File: config.mk
export PLATFORM = asap7
export DESIGN_NAME = uart_tx_scheduler_flat
export DESIGN_NICKNAME = d
export VERILOG_FILES = /design/src/rtl/uart_tx_scheduler_if.sv /design/src/rtl/uart_tx_scheduler.sv /design/src/flat_wrapper.sv
export SDC_FILE = /design/constraint.sdc
export NUM_CORES = 1
export LEC_CHECK = 0
export BUFFER_PORTS_ARGS = -buffer_cell BUFx2_ASAP7_75t_R
export CORE_MARGIN = 1.2
export CORE_UTILIZATION = 45
export CORNER = WC
export CTS_CLUSTER_DIAMETER = 8
export DETAILED_ROUTE_END_ITERATION = 12
export GPL_ROUTABILITY_DRIVEN = 0
export PLACE_DENSITY = 0.75
export RECOVER_POWER = 100
export SYNTH_ARGS = -nofsm -noshare
export SYNTH_HDL_FRONTEND = slang
export SYNTH_SLANG_ARGS = --single-unit
File: constraint.sdc
# times in ps, capacitances in fF
create_clock -name clk -period 873 [get_ports clk]
set_input_delay 174.6 -clock clk [delete_from_list [all_inputs] [get_ports clk]]
set_output_delay 174.6 -clock clk [all_outputs]
set_load 5 [all_outputs]
File: src/rtl/uart_tx_scheduler_if.sv
// Client + TxUART side bundle of the uart_tx_scheduler.
// master = scheduler, slave = requesters / UART wrapper.
interface uart_tx_scheduler_if #(
    parameter int NUM_REQ = 4
);
    localparam int GW = $clog2(NUM_REQ);

    logic [NUM_REQ-1:0]      req;
    logic [NUM_REQ-1:0][7:0] data;
    logic [NUM_REQ-1:0]      ack;
    logic                    cfg_req;
    logic [7:0]              cfg_data;
    logic                    cfg_ack;
    logic                    send;
    logic                    conf;
    logic [7:0]              dpin;
    logic                    busy;
    logic                    active;
    logic [GW-1:0]           grant_id;
    logic                    err;

    modport master (
        input  req, data, cfg_req, cfg_data, busy,
        output ack, cfg_ack, send, conf, dpin, active, grant_id, err
    );

    modport slave (
        output req, data, cfg_req, cfg_data, busy,
        input  ack, cfg_ack, send, conf, dpin, active, grant_id, err
    );
endinterface

File: src/rtl/uart_tx_scheduler.sv
// Round-robin scheduler sharing one TxUART between NUM_REQ byte requesters and a config port.
// Optional ISSUE timeout abort enabled by defining UART_SCHED_TIMEOUT_EN.
module uart_tx_scheduler #(
    parameter int NUM_REQ     = 4,
    parameter int TIMEOUT_CYC = 1024
) (
    input logic                 clk,
    input logic                 rst,
    uart_tx_scheduler_if.master bus
);
    localparam int GW = $clog2(NUM_REQ);

    typedef enum logic [1:0] {IDLE, ISSUE, WAIT_DONE} state_t;

    state_t             state_q, state_d;
    logic [GW-1:0]      ptr_q, ptr_d;
    logic [GW-1:0]      gnt_q, gnt_d;
    logic               send_q, send_d;
    logic               conf_q, conf_d;
    logic               active_q, active_d;
    logic               cfg_ack_q, cfg_ack_d;
    logic [7:0]         dpin_q, dpin_d;
    logic [NUM_REQ-1:0] ack_q, ack_d;

    logic               pick_vld;
    logic [GW-1:0]      pick_idx;
    logic [GW:0]        cand;

`ifdef UART_SCHED_TIMEOUT_EN
    localparam int TW = (TIMEOUT_CYC > 1) ? $clog2(TIMEOUT_CYC) : 1;
    logic [TW-1:0] tmo_q, tmo_d;
    logic          err_q, err_d;
    logic          tmo_hit;
    assign tmo_hit = (tmo_q == TW'(TIMEOUT_CYC - 1));
`endif

    // Scan from ptr+NUM_REQ down to ptr+1 so the nearest set request after ptr wins.
    always_comb begin
        pick_vld = 1'b0;
        pick_idx = '0;
        cand     = '0;
        for (int off = NUM_REQ; off >= 1; off--) begin
            cand = {1'b0, ptr_q} + (GW+1)'(off);
            if (cand >= (GW+1)'(NUM_REQ))
                cand = cand - (GW+1)'(NUM_REQ);
            if (bus.req[cand[GW-1:0]]) begin
                pick_vld = 1'b1;
                pick_idx = cand[GW-1:0];
            end
        end
    end

    always_comb begin
        state_d   = state_q;
        ptr_d     = ptr_q;
        gnt_d     = gnt_q;
        send_d    = send_q;
        conf_d    = conf_q;
        dpin_d    = dpin_q;
        active_d  = active_q;
        ack_d     = '0;
        cfg_ack_d = 1'b0;
`ifdef UART_SCHED_TIMEOUT_EN
        err_d     = 1'b0;
        tmo_d     = tmo_q;
`endif
        unique case (state_q)
            IDLE: begin
                // A still-busy UART holds off every grant, config included.
                if (!bus.busy && (bus.cfg_req || pick_vld)) begin
                    state_d  = ISSUE;
                    send_d   = 1'b1;
                    active_d = 1'b1;
`ifdef UART_SCHED_TIMEOUT_EN
                    tmo_d    = '0;
`endif
                    if (bus.cfg_req) begin
                        conf_d = 1'b1;
                        dpin_d = bus.cfg_data;
                    end else begin
                        conf_d = 1'b0;
                        dpin_d = bus.data[pick_idx];
                        gnt_d  = pick_idx;
                    end
                end
            end
            ISSUE: begin
                if (bus.busy) begin
                    state_d = WAIT_DONE;
                    send_d  = 1'b0;
                    if (conf_q) cfg_ack_d    = 1'b1;
                    else        ack_d[gnt_q] = 1'b1;
                end
`ifdef UART_SCHED_TIMEOUT_EN
                else if (tmo_hit) begin
                    state_d  = IDLE;
                    send_d   = 1'b0;
                    conf_d   = 1'b0;
                    active_d = 1'b0;
                    err_d    = 1'b1;
                    if (!conf_q) ptr_d = gnt_q;
                end else begin
                    tmo_d = tmo_q + 1'b1;
                end
`endif
            end
            WAIT_DONE: begin
                if (!bus.busy) begin
                    state_d  = IDLE;
                    active_d = 1'b0;
                    conf_d   = 1'b0;
                    if (!conf_q) ptr_d = gnt_q;
                end
            end
            default: state_d = IDLE;
        endcase
    end

    always_ff @(posedge clk) begin
        if (rst) begin
            state_q   <= IDLE;
            ptr_q     <= GW'(NUM_REQ - 1);
            gnt_q     <= '0;
            send_q    <= 1'b0;
            conf_q    <= 1'b0;
            dpin_q    <= '0;
            active_q  <= 1'b0;
            ack_q     <= '0;
            cfg_ack_q <= 1'b0;
`ifdef UART_SCHED_TIMEOUT_EN
            tmo_q     <= '0;
            err_q     <= 1'b0;
`endif
        end else begin
            state_q   <= state_d;
            ptr_q     <= ptr_d;
            gnt_q     <= gnt_d;
            send_q    <= send_d;
            conf_q    <= conf_d;
            dpin_q    <= dpin_d;
            active_q  <= active_d;
            ack_q     <= ack_d;
            cfg_ack_q <= cfg_ack_d;
`ifdef UART_SCHED_TIMEOUT_EN
            tmo_q     <= tmo_d;
            err_q     <= err_d;
`endif
        end
    end

    assign bus.send     = send_q;
    assign bus.conf     = conf_q;
    assign bus.dpin     = dpin_q;
    assign bus.active   = active_q;
    assign bus.grant_id = gnt_q;
    assign bus.ack      = ack_q;
    assign bus.cfg_ack  = cfg_ack_q;
`ifdef UART_SCHED_TIMEOUT_EN
    assign bus.err      = err_q;
`else
    assign bus.err      = 1'b0;
`endif
endmodule

File: src/flat_wrapper.sv
// flat-port wrapper written by rule: the top's interface ports become plain ports
module uart_tx_scheduler_flat 
#(
    parameter int NUM_REQ     = 4,
    parameter int TIMEOUT_CYC = 1024
)
  (clk, rst, bus_req, bus_data, bus_cfg_req, bus_cfg_data, bus_busy, bus_ack, bus_cfg_ack, bus_send, bus_conf, bus_dpin, bus_active, bus_grant_id, bus_err);
  uart_tx_scheduler_if #(.NUM_REQ(NUM_REQ)) bus_i ();
  input logic clk;
  input logic rst;
  input wire logic [$bits(bus_i.req)-1:0] bus_req;
  input wire logic [$bits(bus_i.data)-1:0] bus_data;
  input wire logic [$bits(bus_i.cfg_req)-1:0] bus_cfg_req;
  input wire logic [$bits(bus_i.cfg_data)-1:0] bus_cfg_data;
  input wire logic [$bits(bus_i.busy)-1:0] bus_busy;
  output wire logic [$bits(bus_i.ack)-1:0] bus_ack;
  output wire logic [$bits(bus_i.cfg_ack)-1:0] bus_cfg_ack;
  output wire logic [$bits(bus_i.send)-1:0] bus_send;
  output wire logic [$bits(bus_i.conf)-1:0] bus_conf;
  output wire logic [$bits(bus_i.dpin)-1:0] bus_dpin;
  output wire logic [$bits(bus_i.active)-1:0] bus_active;
  output wire logic [$bits(bus_i.grant_id)-1:0] bus_grant_id;
  output wire logic [$bits(bus_i.err)-1:0] bus_err;
  assign bus_i.req = bus_req;
  assign bus_i.data = bus_data;
  assign bus_i.cfg_req = bus_cfg_req;
  assign bus_i.cfg_data = bus_cfg_data;
  assign bus_i.busy = bus_busy;
  assign bus_ack = bus_i.ack;
  assign bus_cfg_ack = bus_i.cfg_ack;
  assign bus_send = bus_i.send;
  assign bus_conf = bus_i.conf;
  assign bus_dpin = bus_i.dpin;
  assign bus_active = bus_i.active;
  assign bus_grant_id = bus_i.grant_id;
  assign bus_err = bus_i.err;
  uart_tx_scheduler #(.NUM_REQ(NUM_REQ), .TIMEOUT_CYC(TIMEOUT_CYC)) u_core (.clk(clk), .rst(rst), .bus(bus_i));
endmodule
==> results of run 1 <==
[critical path, cell delays in order]
cell      delay (ps)
BUFx2             35
OR2x2             37
AO22x1            44
AOI221x1         111
OA211x2           93
AO222x2           65
OA21x2            37
[cell families after synthesis]
kind of cell,count (synthesis),share of synthesized area [%]
AOI/OAI and AO/OA,51,29.9
DFF,22,29.8
and+or+nand+nor,67,29.2
other,1,0.203
buffers and inverters,38,10.8
[layout make-up]
cell class / instances / share of cell area (%)
multi-input combinational: 118 / 47.0
sequential: 22 / 23.8
timing repair buffer: 65 / 17.6
tap: 50 / 5.41
inverter: 29 / 4.76
clock buffer: 4 / 1.24
tie: 1 / 0.162
[layout by cell type (no fill, tap or decap), types with 3 or more instances in the layout]
cell      count
AOI211x1      8
OA21x2       12
BUFx2        68
NOR2x1        5
AND3x1       23
DFFHQNx1     22
AO222x2       5
OR2x2         9
AO21x1       12
OR4x1         3
NAND2x1       6
AND2x2        9
AND4x2        3
OA211x2       7
INVx1        28
[per-stage QoR]
stage	hold WS (ps)	std cells	util, %	cell area (µm²)
floorplan	94.4	179	-	21.5
global placement	97.5	285	57.9	26.8
detailed placement	97.4	285	57.9	26.8
CTS	91.4	289	58.6	27.1
global route	96.7	289	58.2	26.9
finish	92.1	289	58.2	26.9
[final timing paths]
kind	start	end	slack, ps	depth (start not counted)
min	u_core.bus.grant_id[0]	u_core.bus.ack[0]	92	1
max	bus_req[3]	u_core.bus.dpin[6]	347	7
min reg2reg	u_core.bus.grant_id[0]	u_core.bus.ack[0]	92	1
max reg2reg	u_core.ptr_q[1]	u_core.bus.dpin[6]	364	6
[flip-flops by register name (all words and copies together) (netlist names)]
signal	flops
u_core.bus.dpin	8
u_core.bus.ack	4
u_core.bus.grant_id	2
u_core.ptr_q	2
u_core.state_q	2
u_core.bus.active	1
u_core.bus.cfg_ack	1
u_core.bus.conf	1
u_core.bus.send	1
[power groups by stage]
stage	clock, mW	sequential, mW	combinational (mW)
floorplan	0	0.0269	0.0142
global placement	0	0.0270	0.0186
detailed placement	0	0.0270	0.0187
CTS	0.0117	0.0260	0.0188
global route	0.0123	0.0261	0.0194
finish	0.0116	0.0260	0.0185
[cell usage after synthesis]
cell and number:
OR2x4 2, OA211x2 7, NOR2x1 5, AO22x2 1, AND4x1 1, AND2x4 2
AND3x2 1, AND3x1 23, AO21x2 1, INVx1 27, NAND2x2 1, INVx8 1
AO21x1 12, OR2x2 9, NAND2x1 5, AOI211x1 8, AO221x1 1, OA21x2 12
DFFHQNx1 22, OR3x2 1, AO222x2 5, BUFx2 5, BUFx6f 4, OR4x1 3
OR5x1 1, TIELOx1 1, AND2x2 9, OR3x1 1, AOI21x1 1, AND4x2 3
INVx2 1, AOI221x1 2, AO221x2 1
[metal layers]
| layer | track usage, % | vias up | wire length, µm |
|---|---|---|---|
| M7 | 0 | - | 0 |
| M6 | 0 | 0 | 0 |
| M5 | 4.66 | 0 | 59 |
| M4 | 2.66 | 52 | 40 |
| M3 | 12.4 | 115 | 209 |
| M2 | 13.8 | 926 | 177 |
| M1 | - | 749 | - |
==> metrics, run 1 <==
status=completed; critical path endpoint category=register; Lkg Pwr=approximately 330 nW; Avg Cell Area, Syn=0.120 µm²; post-CTS sizing=0; synthesized net count=227; share of layout cells above drive strength 1=roughly half; Setup WS pre-CTS=between 200 and 300 ps; Site Rows=25; pin count of the biggest net entering global routing=17; Reg clk slew, reported paths=slightly below 60 ps; worst path required time=between 900 and 1000 ps; WL/cell=1.68 µm; Setup crit start kind=primary input; Power Density=between 2000 and 2500 nW/µm²; synthesis-stage register bit count=22; post-synthesis sequential area ratio=between 20% and 30%; Pint=between 0.03 and 0.04 mW; arrival time worst endpoint=599 ps; first-pass GRT wire length=772 µm; Synth top area share=29.8%; Area Growth Syn to Fin=25.1%; Clk network pwr share=approximately 20%; Storage cell area=approximately 6.4 µm²; min Tclk post-route=526 ps; Hold Crit Class=register to register; Vias/cell=approximately 6.4; Overall Power=around 0.056 mW; Yosys warning total=1; setup slack after layout=between 300 and 400 ps; Fin Setup TNS=0 ps; Fillers=271; die area=~87 µm²; worst slew pin tran=231 ps; RSZ-0062 raised after global routing=no; ANT cells=0; CTS tree=built; vias in the first global route=1,815; Yosys top cell by area=DFFHQNx1; area of the multi-input gates=12.7 µm²; worst skew pair latency=roughly 71 ps; maxcap violations=0; Port-buffer cells=between 60 and 70; Final Max Tran Viols=0; CP Max Fanout=16; Final Skew=between 6 and 7 ps; Initial DRT Pass Iterations=3; relative max-transition margin=27.8%; Routed Antenna Nets=0; sequential power share=a little under half; Iter 0 DRT Violations=43; Post-DP HPWL=between 400 and 500 µm; Sink Count=22; GRT Total Usage=between 6 and 7%; core area=about 46 µm²; synthesized instance count=between 150 and 200; global route overflow=0; Mapped Area=~22 µm²; critical path class=primary input to register; net switching power figure=between 0.015 and 0.02 mW; hold buffers post-CTS=0; Sw Share=30.6%; CTS max path bufs=2; H-tree depth=1; fin nets=around 290; Num CTS Buffers=3; Die W=about 9.3 µm; drt drc=0; final hold vios=0; final setup vio count=0; Gate power share=between 30% and 40%; Initial Util=46.5%; routed wire length=between 400 and 500 µm; post-route clock period utilization=60.2%; num ports=between 60 and 70; synth top area cells=DFFHQNx1 (30%), AND3x1 (9.3%), AOI211x1 (6.5%); Peak Freq=1900 MHz; Post-CTS Setup Inserts=0; Max VDD drop=around 0.64 mV; post-synth cell types=33; DR vias=between 1.5k and 2k; Die H=a little over 9 µm; Root Driver=BUFx2
Note: power is estimated with default switching activity, not from simulation.
==> run 2: changes to the inputs <==
clock period = 550 ps   (was 873 ps; I/O delays follow)
==> run 2 against run 1 <==
Effect of this change: cell count grew 1.0%; via count up 0.76%; combinational power grew 61%; non-clock buffer count up 3; global-route usage increased by 0.085 points; worst hold slack lost 21 ps; die area unchanged; sequential share of layout area down 0.28 points; clock-buffer cell count down 1; highest routed layer unchanged.
==> metrics, run 2 (synthesis gave the netlist of run 1 again) <==
Vias/cell=roughly 6.4; min Tclk post-route=488 ps; ANT cells=0; post-route clock period utilization=between 80% and 90%; Largest register FFs=8; Max VDD drop=about 0.9 mV; maxcap violations=0; Setup crit start kind=register; Fin Setup TNS=0 ps; RSZ-0062 raised after global routing=no; core area=around 46 µm²; Storage cell area=~6.4 µm²; Clk network pwr share=between 10% and 20%; Routed Antenna Nets=0; Final Skew=7.48 ps; net switching power figure=around 0.028 mW; Final Max Tran Viols=0; CTS tree=built; CP delay by family, top=compound AO/OA/AOI/OAI gates; Site Rows=25; Sw Share=31.7%; GRT Total Usage=a little under 7%; status=completed; Num CTS Buffers=3; Area Growth Syn to Fin=26.6%; Slowest-stage cell, CP=DFFHQNx1; CP Max Fanout=13; worst skew pair latency=slightly above 70 ps; Reg clk slew, reported paths=61 ps; post-CTS sizing=0; Gate power share=34.0%; sequential power share=a little under half; DR vias=around 1.9k; commonest non-fill, non-tap cell in the layout=BUFx2; worst path required time=approximately 600 ps; H-tree depth=1; share of layout cells above drive strength 1=a little over half; num ports=67; drt drc=0; critical path class=register to register; Iter 0 DRT Violations=64; Root Driver=BUFx2; Pint=0.0596 mW; arrival time worst endpoint=541 ps; first-pass GRT wire length=slightly below 800 µm; Die W=roughly 9.3 µm; final setup vio count=0; hold slack final=70.9 ps; Peak Freq=around 2100 MHz; WL/cell=around 1.7 µm; Initial DRT Pass Iterations=4; Sink Count=22; fin nets=291; Initial Util=between 40% and 50%; critical path endpoint category=register; vias in the first global route=about 1.8k; routed wire length=about 490 µm; die area=between 80 and 90 µm²; setup slack after layout=between 60 and 70 ps; commonest cells after routing, fill and taps aside=BUFx2 (71), INVx1 (27), AND3x1 (24); relative max-transition margin=a little under three fifths; area of the multi-input gates=approximately 13 µm²; Hold Crit Class=primary input to register; Power Density=3220 nW/µm²; Post-CTS Setup Inserts=0; Lkg Pwr=between 300 and 400 nW; Post-DP HPWL=between 400 and 500 µm; global route overflow=0; CTS max path bufs=2; CP bufs+invs=1; Die H=9.32 µm; Critical Path, Cell by Cell=INVx1, AND3x1, AO221x1, OR2x4, OA211x2, OA21x2; pin count of the biggest net entering global routing=17; Setup WS pre-CTS=just under 50 ps; Port-buffer cells=65; final hold vios=0; Fillers=267; worst slew pin tran=roughly 140 ps; hold buffers post-CTS=0; slowest cell delay on critical path=about 100 ps
==> run 2: cell type report <==
| cell class | count | area share [%] |
|---|---|---|
| Timing Repair Buffer | 68 | 18.2 |
| Multi-Input combinational cell | 118 | 46.6 |
| Tap cell | 50 | 5.35 |
| Inverter | 29 | 5.08 |
| Sequential cell | 22 | 23.5 |
| Clock inverter | 1 | 0.267 |
| Clock buffer | 3 | 0.802 |
| Tie cell | 1 | 0.160 |
==> run 2: final timing paths <==
| kind | cells past startpoint | endpoint | slack [ps] | startpoint |
|---|---|---|---|---|
| worst max-delay path | 6 | u_core.bus.dpin[6] | 62 | u_core.ptr_q[1] |
| worst min-delay path | 2 | u_core.bus.conf | 71 | rst |
| worst min register to register | 1 | u_core.bus.ack[0] | 92 | u_core.bus.grant_id[0] |
| worst max register to register | 6 | u_core.bus.dpin[6] | 62 | u_core.ptr_q[1] |
==> run 2: routing by layer <==
metal  track usage [%]  vias up  wire [µm]
M1                   -      755          -
M2                14.3      920        176
M3                12.1      133        205
M4                2.75       48         46
M5                4.85        0         58
M6                   0        0          0
M7                   0        -          0
==> run 2: metrics by stage <==
stage	instance area (µm²)	power, mW	util [%]	std cells
finish	27.3	0.0877	58.9	292
global route	27.3	0.0908	58.9	292
CTS	27.3	0.0881	59.0	292
detailed placement	27.0	0.0727	58.3	288
global placement	27.0	0.0726	58.3	288
floorplan	21.5	0.0651	-	179
==> run 2: power groups by stage <==
stage	combinational (mW)	clock (mW)	sequential (mW)
2_1_floorplan	0.0225	0	0.0426
5_1_grt	0.0313	0.0181	0.0414
4_1_cts	0.0300	0.0169	0.0412
3_3_place_gp	0.0297	0	0.0428
3_5_place_dp	0.0299	0	0.0428
6_report	0.0298	0.0167	0.0412
